**src/rtl/cordic_arbiter.sv**
```systemverilog
// cordic_arbiter: round-robin front end that shares one pipelined
// CORDIC sin/cos core among N requesters and routes results back.
module cordic_arbiter #(
  parameter int N   = 4,
  parameter int AW  = 20,
  parameter int DW  = 18,
  parameter int LAT = 18
) (
  input  logic            clock,
  input  logic            rstn,
  input  logic [N-1:0]    io_req_valid,
  output logic [N-1:0]    io_req_ready,
  input  logic [N*AW-1:0] io_req_angle,
  output logic [N-1:0]    io_resp_valid,
  output logic [DW-1:0]   io_resp_s,
  output logic [DW-1:0]   io_resp_c,
  output logic [AW-1:0]   io_cordic_a,
  input  logic [DW-1:0]   io_cordic_s,
  input  logic [DW-1:0]   io_cordic_c,
  output logic            io_idle
);

  localparam int LW = (N > 1) ? $clog2(N) : 1;
  localparam int CW = LW + 1;

  typedef struct packed {
    logic          v;
    logic [LW-1:0] id;
  } tag_t;

  logic [LW-1:0]    last_q;
  logic [LW-1:0]    last_d;
  tag_t [LAT-1:0]   tag_q;
  tag_t [LAT-1:0]   tag_d;

  logic             grant_any;
  logic [LW-1:0]    grant_idx;
  logic [CW-1:0]    cand;
  logic [LAT-1:0]   busy;

  // Search last+1, last+2, ... modulo N; first valid wins.
  always_comb begin
    grant_any = 1'b0;
    grant_idx = '0;
    cand      = '0;
    for (int k = 1; k <= N; k++) begin
      cand = {1'b0, last_q} + CW'(k);
      if (cand >= CW'(N))
        cand = cand - CW'(N);
      if (!grant_any && io_req_valid[cand[LW-1:0]]) begin
        grant_any = 1'b1;
        grant_idx = cand[LW-1:0];
      end
    end
    if (!rstn) begin
      grant_any = 1'b0;
      grant_idx = '0;
    end
  end

  always_comb begin
    io_req_ready = '0;
    io_cordic_a  = '0;
    if (grant_any) begin
      io_req_ready[grant_idx] = 1'b1;
      io_cordic_a = io_req_angle[grant_idx*AW +: AW];
    end
  end

  always_comb begin
    last_d = last_q;
    if (grant_any)
      last_d = grant_idx;
  end

  // Bubbles enter as v=0 so the tag line always shifts.
  always_comb begin
    tag_d    = tag_q;
    tag_d[0] = {grant_any, grant_idx};
    for (int i = 1; i < LAT; i++)
      tag_d[i] = tag_q[i-1];
  end

  always_comb begin
    busy = '0;
    for (int i = 0; i < LAT; i++)
      busy[i] = tag_q[i].v;
  end

  always_ff @(posedge clock or negedge rstn) begin
    if (!rstn) begin
      last_q <= LW'(N - 1);
      tag_q  <= '0;
    end else begin
      last_q <= last_d;
      tag_q  <= tag_d;
    end
  end

  always_comb begin
    io_resp_valid = '0;
    io_resp_s     = '0;
    io_resp_c     = '0;
    if (tag_q[LAT-1].v) begin
      io_resp_valid[tag_q[LAT-1].id] = 1'b1;
      io_resp_s = io_cordic_s;
      io_resp_c = io_cordic_c;
    end
  end

  assign io_idle = !rstn || (!(|busy) && !(|io_req_valid));

endmodule

```
**config.mk**
```make
export PLATFORM = asap7
export DESIGN_NAME = cordic_arbiter
export DESIGN_NICKNAME = d
export VERILOG_FILES = /design/src/rtl/cordic_arbiter.sv
export SDC_FILE = /design/constraint.sdc
export NUM_CORES = 1
export LEC_CHECK = 0
export ABC_AREA = 1
export BUFFER_PORTS_ARGS = -buffer_cell BUFx2_ASAP7_75t_R
export CAP_MARGIN = 20
export CORE_MARGIN = 2
export CORE_UTILIZATION = 55
export CORNER = BC
export DETAILED_ROUTE_END_ITERATION = 8
export GPL_TIMING_DRIVEN = 0
export PLACE_DENSITY = 0.88
export SYNTH_ARGS = -nofsm -noshare
export SYNTH_HDL_FRONTEND = slang
export SYNTH_SLANG_ARGS = --single-unit
```
**constraint.sdc**
```tcl
# times in ps, capacitances in fF
create_clock -name clock -period 340 [get_ports clock]
set_input_delay 17 -clock clock [delete_from_list [all_inputs] [get_ports clock]]
set_output_delay 17 -clock clock [all_outputs]
set_load 3 [all_outputs]
```
# Word level (Yosys, flattened, before mapping)
# Cells that the tools add are included.
word_totals:
  register_bits: 56
  latch_bits: 0
  ramBits: 0
  romBits: 0
  in_bits: 122
  output_inout_bits: 65
  elab_cells: 105
  memories: 0
classes:
  addsub: 8
  multipliers: 1
  n_div: 0
  order_cmp: 12
  n_eq_ne: 0
  shift: 1
  mux: 31
  bitwise: 0
  n_reduce_logical: 15
op_table:
  columns: ["cell", "n"]
  rows:
  - ["$shiftx 80x8->20", 1]
  - ["$mux 18", 2]
  - ["$mux 20", 1]
  - ["$lt 2x3->1 const B", 6]
  - ["$mux 2", 9]
  - ["$reduce_or 18->1", 1]
  - ["$ge 3x3->1 const B", 4]
  - ["$mux 1", 11]
  - ["$bmux 1 s2", 4]
  - ["$mux 4", 2]
  - ["$sub 2x1->2 const B", 4]
  - ["$add 2x2->3 const B", 2]
  - ["$logic_and 1x1->1", 6]
  - ["$logic_not 1->1", 6]
  - ["$mul 2x3->5 const B", 1]
  - ["$demux 1 s2", 2]
  - ["$ge 2x1->1 const B", 2]
  - ["$reduce_or 4->1", 1]
  - ["$add 2x1->3 const B", 1]
  - ["$add 2x3->3 const B", 1]
  - ["$logic_or 1x1->1", 1]

# Longest topological paths before layout
# Gate-level depths: netlist of the first run.
logic_depth:
  word_depth: 21
  ltp_mapped: 13
  depth_no_buf: 10

# Worst setup path after synthesis of the first run
# No wires, ideal clock.
synth_path:
  path_kind: "register to output"
  start: "register last_q[0]"
  end: "output port io_cordic_a[11]"
  arrival_time_ps: 217.0
  required_time_ps: 323.0
  path_slack_ps: 106.0
  stages_incl_launch_ff: 12
  n_path_buf: 3
  path_cell_list: "DFFASRHQNx1 -> BUFx6f -> BUFx12f -> NOR2x1 -> NOR2x1 -> NAND2x1 -> NOR2x2 -> AND3x1 -> OAI21x1 -> BUFx3 -> OAI21x1 -> AOI21x1"
synth_between:
  elab_chain_cells: 19
  elab_cells_between_ends: 43
  classes_between: "add/sub (8); mul (1); order compare (4); shift (1); mux (23); reduce/logical (6)"
synth_lines:
  columns: ["element", "line_no", "text"]
  rows:
  - ["from (decl)", "31", "logic [LW-1:0] last_q;"]
  - ["from (signal assigned)", "92", "last_q <= LW'(N - 1);"]
  - ["from (signal assigned)", "95", "last_q <= last_d;"]
  - ["$add 2x1->3", "47", "cand = {1'b0, last_q} + CW'(k);"]
  - ["$ge 3x3->1 / $sub 2x1->2 (equally long branches)", "48, 49", null]
  - ["$mux 2", "48", "if (cand >= CW'(N))"]
  - ["$bmux 1 s2", "50", "if (!grant_any && io_req_valid[cand[LW-1:0]]) begin"]
  - ["$mux 1 (not written as such)", "50", null]
  - ["$mux 1", "50", null]
  - ["$logic_not 1->1", "50", null]
  - ["$logic_and 1x1->1", "50", null]
  - ["[... 3 more ...]", null, null]
  - ["$mux 1", "50", null]
  - ["$logic_not 1->1", "50", null]
  - ["$logic_and 1x1->1", "50", null]
  - ["$mux 2", "50", null]
  - ["$mux 2", "55", "if (!rstn) begin"]
  - ["$mul 2x3->5", "66", "io_cordic_a = io_req_angle[grant_idx*AW +: AW];"]
  - ["$shiftx 80x8->20", "66", null]
  - ["$mux 20 *", "64", "if (grant_any) begin"]
  - ["to (decl)", "17", "output logic [AW-1:0] io_cordic_a,"]
# Mark *: on every way between the ends. The rest lies on a longest branch, timed or not. The select of a mux whose other input is x is not followed.

# Worst setup path in the final report of the first run
layout_path:
  start: "register last_q[0]"
  end: "output port io_cordic_a[18]"
layout_between:
  elab_chain_cells: 19
  elab_cells_between_ends: 43
  classes_between: "add/sub (8); mul (1); order compare (4); shift (1); mux (23); reduce/logical (6)"
layout_lines:
  columns: ["element", "line_no", "text"]
  rows:
  - ["$add 2x1->3", "47", null]
  - ["$ge 3x3->1 / $sub 2x1->2 (equally long branches)", "48, 49", null]
  - ["$mux 2", "48", null]
  - ["$bmux 1 s2", "50", null]
  - ["$mux 1 (not written as such)", "50", null]
  - ["$mux 1", "50", null]
  - ["$logic_not 1->1", "50", null]
  - ["$logic_and 1x1->1", "50", null]
  - ["[... 4 more ...]", null, null]
  - ["$logic_not 1->1", "50", null]
  - ["$logic_and 1x1->1", "50", null]
  - ["$mux 2 *", "50", null]
  - ["$mux 2 *", "55", null]
  - ["net grant_idx[1]", "37", "logic [LW-1:0] grant_idx;"]
  - ["$mul 2x3->5 *", "66", null]
  - ["$shiftx 80x8->20 *", "66", null]
  - ["$mux 20 *", "64", null]
# Mark *: on every way through the listed nets, which the timed path passes. The rest lies on a longest branch. The select of a mux whose other input is x is not followed.

==> results of run 1 <==
## placed cells by master, fill, tap and decap left out, drive strengths merged, types with 3 or more instances in the layout
cell	count
BUF	222
INV	148
AOI21	66
DFFASRHQN	56
TIEHI	56
OAI21	48
NOR3	40
AND2	37
NAND2	30
NOR2	12
AND3	6
AO21	3
## metal layers
metal / GRT usage, % / vias up / wire, um
M2: 16.95 / 2365 / 535
M5: 1.873 / 0 / 54
M4: 7.845 / 51 / 290
M7: 0 / - / 0
M1: - / 1887 / -
M3: 14.24 / 331 / 589
M6: 0 / 0 / 0
## stage by stage
| stage | utilization, % | power (uW) | hold WS, ps | instances |
|---|---|---|---|---|
| 2_1_floorplan | - | 1393 | -8.792 | 539 |
| 3_3_place_gp | 73.42 | 1596 | 31.28 | 801 |
| 3_5_place_dp | 73.42 | 1613 | 31.40 | 801 |
| 4_1_cts | 74.37 | 1736 | 10.34 | 809 |
| 5_1_grt | 74.37 | 1790 | 10.38 | 809 |
| 6_report | 74.37 | 1729 | 2.967 | 809 |
## flip-flops by register name (all words and copies together) (netlist names)
register,cells
tag_d,34
busy,18
last_q,2
tag_q,2
## cell families after synthesis
kind of cell           Yosys count
AO/OA/AOI/OAI                  117
XOR/XNOR                         1
buffers and inverters          177
flip-flops                      56
other                            1
AND/OR/NAND/NOR                132
## where the power goes
group,switching [uW],internal [uW]
registers,33.5,335
logic,789,445
clock network,79.9,45.9
## how the worst max path moves through the flow
stage | start | endpoint | slack, ps | depth (start not counted)
floorplan | last_q[0] | io_cordic_a[11] | 106 | 11
global placement | last_q[0] | io_cordic_a[16] | 74 | 13
detailed placement | last_q[0] | io_cordic_a[18] | 73 | 13
CTS | last_q[0] | io_cordic_a[18] | 19 | 13
global route | last_q[0] | io_cordic_a[13] | 7 | 13
finish | last_q[0] | io_cordic_a[18] | 17 | 13
## cells in the mapped netlist (all sizes together)
cell type    n  area share [%]
INV        147              11
AOI21       66              13
DFFASRHQN   56              35
OAI21       48             9.3
NOR3        40              11
AND2        37             5.4
BUF         30             5.7
NAND2       30             4.8
NOR2        12             1.9
AND3         6            0.88
AO21         3            0.44
OR2          2            0.29
OR4          2            0.34
OR5          2            0.39
NAND3        1            0.27
TIEHI        1           0.073
XOR2         1            0.27
## area by class of cell
cell class,count,area (um2)
Tie cell,56,2.449
Fill cell,558,27.26
Clock buffer,6,0.5978
Inverter,147,6.532
Tap cell,76,2.216
Buffer,30,3.426
Multi-Input combinational cell,250,28.69
Sequential cell,56,21.23
Timing Repair Buffer,186,13.56
Clock inverter,2,0.4082
==> flow_metrics.py, run 1 <==
metrics = {
    "run_status": {
        "status": "finished, final reports clean",
    },
    "grt": {
        "grt_max_degree": 61,
        "overflow": 0,
        "grt_pass1_wl_mm": 2.282,
        "track_usage_pct": 8.216,
        "grt_pass1_vias": 4547,
    },
    "cts": {
        "cts.clk_slew.worst_paths_ps": 38,
        "cts_tree": "done",
        "cts_setup_buffers": 0,
        "cts_buffer_depth": 2,
        "cts_made_buffers": 5,
        "cts_sinks": 56,
        "h-tree-depth": 2,
        "cts-root-buf": "BUFx2",
        "clkLatencyLatePin_ps": 44,
        "ctsHoldBuffers": 0,
        "cts_resized": 0,
    },
    "final_layout": {
        "final_area_um2": 79.11,
        "drive_above_1_share_pct": 37.38,
        "diodes": 0,
        "syn2layout_area_growth_pct": 32.02,
        "finish.net_count": 854,
    },
    "route": {
        "dr.pass1.iters": 4,
        "vias": 4634,
        "routed_wl_mm": 1.469,
        "viasPerCell": 5.728,
        "drt_iter0_markers": 77,
        "wl_per_cell_um": 1.816,
        "drcViolationCount": 0,
        "drtAntennaViolNets": 0,
    },
    "setup_path": {
        "critPathCaptureType": "primary output",
        "crit_fanout": 10,
        "max_stage_delay_ps": 48,
        "required_ps": 323,
        "start_kind": "register",
        "critical_path_arrival_ps": 306,
        "crit_type": "register to primary output",
        "r2r_setup_slack_ps": 99,
        "crit_buf_inv": 5,
        "cp_slowest_cell": "DFFASRHQNx1",
        "r2r_end": "last_q[1]",
        "ff2ff_path_depth": 11,
        "worstPathCellList": "BUFx6f > BUFx12f > NOR2x1 > NOR2x1 > NAND2x1 > NOR2x2 > AND3x1 > OAI21x1 > INVx3 > BUFx12f > OAI21x1 > AOI21x1 > BUFx2",
        "cp_top_family": "buffers and inverters",
        "r2r_start": "last_q[0]",
    },
    "die": {
        "io_pins": 187,
        "core_region_area_um2": 106.4,
        "die_height_um": 14.44,
        "rows": 38,
        "dieWidth_um": 14.44,
        "die_area_um2": 208.5,
        "start_util_pct": 56.33,
    },
    "timing": {
        "finalSetupViolations": 0,
        "finClkSkew_ps": 4.697,
        "worst_slack_ps": 16.79,
        "slew_headroom_pct": 32.38,
        "worst_pin_slew_ps": 216.4,
        "fin_crit_sh_pct": 95.06,
        "hold_violations": 0,
        "fin_crit_ps": 323.2,
        "rsz0062_at_grt": "false",
        "fmax_ghz": 3.094,
        "slew_viol_final": 0,
        "finalSetupTns_ps": 0,
    },
    "placed_design": {
        "place_area_um2": 78.11,
        "place.gp.congestion": 0.5663,
        "post-dp-hpwl_mm": 1.300,
        "numPortBuffers": 186,
        "dp_worst_setup_slack_ps": 72.53,
    },
    "logic_synthesis": {
        "synth_fa_ha_area_share_pct": 0,
        "synth_area_um2": 59.92,
        "synthXorXnorAreaFrac_pct": 0.2676,
        "yosysUniqueCellTypes": 26,
        "synth.avg_cell_area_um2": 0.1238,
        "yosys_warnings": 1,
        "seq_area_frac_synth_pct": 35.43,
        "synth_comb_area_leader": "simple AND/OR/NAND/NOR gates",
        "yosys_register_bits": 56,
        "synth-simple-area-share_pct": 24.99,
        "synth_compound_area_share_pct": 22.63,
        "synthCells": 484,
    },
    "run": {
        "maxCapViolCount": 0,
    },
    "power": {
        "leakage_uw": 0.03631,
        "power_density_mw_per_mm2": 21850,
        "ir_drop_uv": 9388,
    },
    "hold_path": {
        "hp-class": "primary input to async pin",
    },
}
No activity file was read; power rests on OpenSTA's default activity.
==> inputs of run 2 (changes only) <==
--- a/config.mk
+++ b/config.mk
@@ -9,11 +9,12 @@
 export BUFFER_PORTS_ARGS = -buffer_cell BUFx2_ASAP7_75t_R
 export CAP_MARGIN = 20
 export CORE_MARGIN = 2
-export CORE_UTILIZATION = 55
+export CORE_UTILIZATION = 40
 export CORNER = BC
 export DETAILED_ROUTE_END_ITERATION = 8
+export GPL_ROUTABILITY_DRIVEN = 0
 export GPL_TIMING_DRIVEN = 0
-export PLACE_DENSITY = 0.88
+export PLACE_DENSITY = 0.68
 export SYNTH_ARGS = -nofsm -noshare
 export SYNTH_HDL_FRONTEND = slang
 export SYNTH_SLANG_ARGS = --single-unit
==> flow_metrics.py, run 2 (synthesis results as in run 1) <==
metrics = {
    "run_status": {
        "status": "finished, final reports clean",
    },
    "placed_design": {
        "place_area_um2": 78.46,
        "numPortBuffers": 186,
        "post-dp-hpwl_mm": 1.300,
    },
    "timing": {
        "fin_crit_ps": 319.2,
        "worst_pin_slew_ps": 197.8,
        "slew_viol_final": 0,
        "finalSetupTns_ps": 0,
        "fmax_ghz": 3.133,
        "fin_crit_sh_pct": 93.87,
        "rsz0062_at_grt": "false",
        "whs_ps": 9.397,
        "hold_violations": 0,
        "finalSetupViolations": 0,
        "slew_headroom_pct": 38.20,
        "finClkSkew_ps": 2.083,
    },
    "cts": {
        "ctsHoldBuffers": 0,
        "cts_resized": 0,
        "cts.clk_slew.worst_paths_ps": 20,
        "h-tree-depth": 2,
        "cts_tree": "done",
        "cts_made_buffers": 5,
        "cts-root-buf": "BUFx4",
        "cts_sinks": 56,
        "cts_buffer_depth": 2,
        "cts_setup_buffers": 0,
        "clkLatencyLatePin_ps": 43,
    },
    "setup_path": {
        "r2r_start": "last_q[0]",
        "crit_fanout": 10,
        "start_kind": "register",
        "critPathCaptureType": "primary output",
        "worstPathCellList": "BUFx6f > BUFx12f > NOR2x1 > NOR2x1 > NAND2x1 > NOR2x2 > AND3x1 > OAI21x1 > INVx3 > BUFx12f > OAI21x1 > AOI21x1 > BUFx2",
        "r2r_end": "last_q[1]",
        "crit_type": "register to primary output",
        "critical_path_arrival_ps": 302,
        "crit_start": "last_q[0]",
        "cp_slowest_cell": "DFFASRHQNx1",
        "r2r_setup_slack_ps": 101,
        "max_stage_delay_ps": 44,
        "required_ps": 323,
        "ff2ff_path_depth": 11,
    },
    "die": {
        "die_area_um2": 263.7,
        "die_height_um": 16.24,
        "dieWidth_um": 16.24,
        "start_util_pct": 41.52,
        "rows": 44,
        "io_pins": 187,
        "core_region_area_um2": 144.3,
    },
    "final_layout": {
        "finish.net_count": 854,
        "diodes": 0,
        "drive_above_1_share_pct": 37.30,
        "fillers": 801,
        "layout_commonest_cell": "BUFx2",
        "final_area_um2": 79.32,
        "syn2layout_area_growth_pct": 32.36,
        "largest_reg_flops": 34,
        "final_cell_mix": "BUFx2 (197), INVx1 (143), AOI21x1 (66)",
    },
    "power": {
        "switching_power_uw": 887.0,
        "p_int_uw": 842.1,
        "power_density_mw_per_mm2": 21800,
        "pwr-share-comb_pct": 71.1,
        "ir_drop_uv": 6228,
        "leakage_uw": 0.03639,
        "sw_frac_of_total_pct": 51.30,
        "clockPowerShare_pct": 7.6,
        "power_frac_seq_pct": 21.3,
    },
    "route": {
        "vias": 4611,
        "drtAntennaViolNets": 0,
        "routed_wl_mm": 1.460,
        "drt_iter0_markers": 95,
        "viasPerCell": 5.623,
        "dr.pass1.iters": 2,
        "drcViolationCount": 0,
        "wl_per_cell_um": 1.780,
    },
    "grt": {
        "grt_max_degree": 61,
        "overflow": 0,
        "track_usage_pct": 6.704,
        "grt_pass1_wl_mm": 2.344,
        "grt_pass1_vias": 4735,
    },
    "run": {
        "maxCapViolCount": 0,
    },
    "hold_path": {
        "hp-class": "primary input to async pin",
    },
}
run 2: cell count changes in the layout (fill, tap and decap cells not counted), sizes merged:
cell     delta
BUF         +1
CKINVDC     -1
INV         -1
run 2: worst max-delay path, delay by kind of cell, from the launching register on:
| family | cells | cell delay, ps |
|---|---|---|
| flops | 1 | 44 |
| simple gates | 5 | 70 |
| compound gates | 3 | 39 |
| buf+inv | 5 | 97 |
run 2: layout make-up:
cell class / instances / area (um2) / area share, %
Tap cell: 88 / 2.566 / 3.235
Clock buffer: 7 / 0.8602 / 1.085
Inverter: 147 / 6.532 / 8.235
Buffer: 30 / 3.426 / 4.320
Sequential cell: 56 / 21.23 / 26.76
Multi-Input combinational cell: 250 / 28.69 / 36.18
Tie cell: 56 / 2.449 / 3.088
Timing Repair Buffer: 186 / 13.56 / 17.10
run 2: worst max-delay path by stage:
stage | to | slack, ps
floorplan | io_cordic_a[11] | 106
global placement | io_cordic_a[1] | 72
detailed placement | io_cordic_a[18] | 71
CTS | io_cordic_a[18] | 21
global route | io_cordic_a[18] | 8
finish | io_cordic_a[18] | 21
run 2: power by group through the flow:
stage          clock network, uW  logic (uW)  registers (uW)
2_1_floorplan                  0        1020             371
3_3_place_gp                   0        1230             375
3_5_place_dp                   0        1240             376
4_1_cts                      134        1240             369
5_1_grt                      139        1290             372
6_report                     131        1230             368
run 2: stage by stage:
step,util (%),instances,power (uW),setup slack (ps)
after detailed placement,54.35,813,1613,71.42
after global routing,54.95,820,1798,8.119
after floorplan,-,539,1393,106.0
after global placement,54.35,813,1602,71.74
final,54.95,820,1729,20.84
after CTS,54.95,820,1742,21.48
run 2: per-layer routing:
| metal | up-vias | routed length [um] | track usage [%] |
|---|---|---|---|
| M6 | 0 | 0 | 0 |
| M4 | 122 | 169 | 4.024 |
| M7 | - | 0 | 0 |
| M1 | 1886 | - | - |
| M3 | 264 | 674 | 13.37 |
| M2 | 2339 | 465 | 12.20 |
| M5 | 0 | 151 | 3.261 |
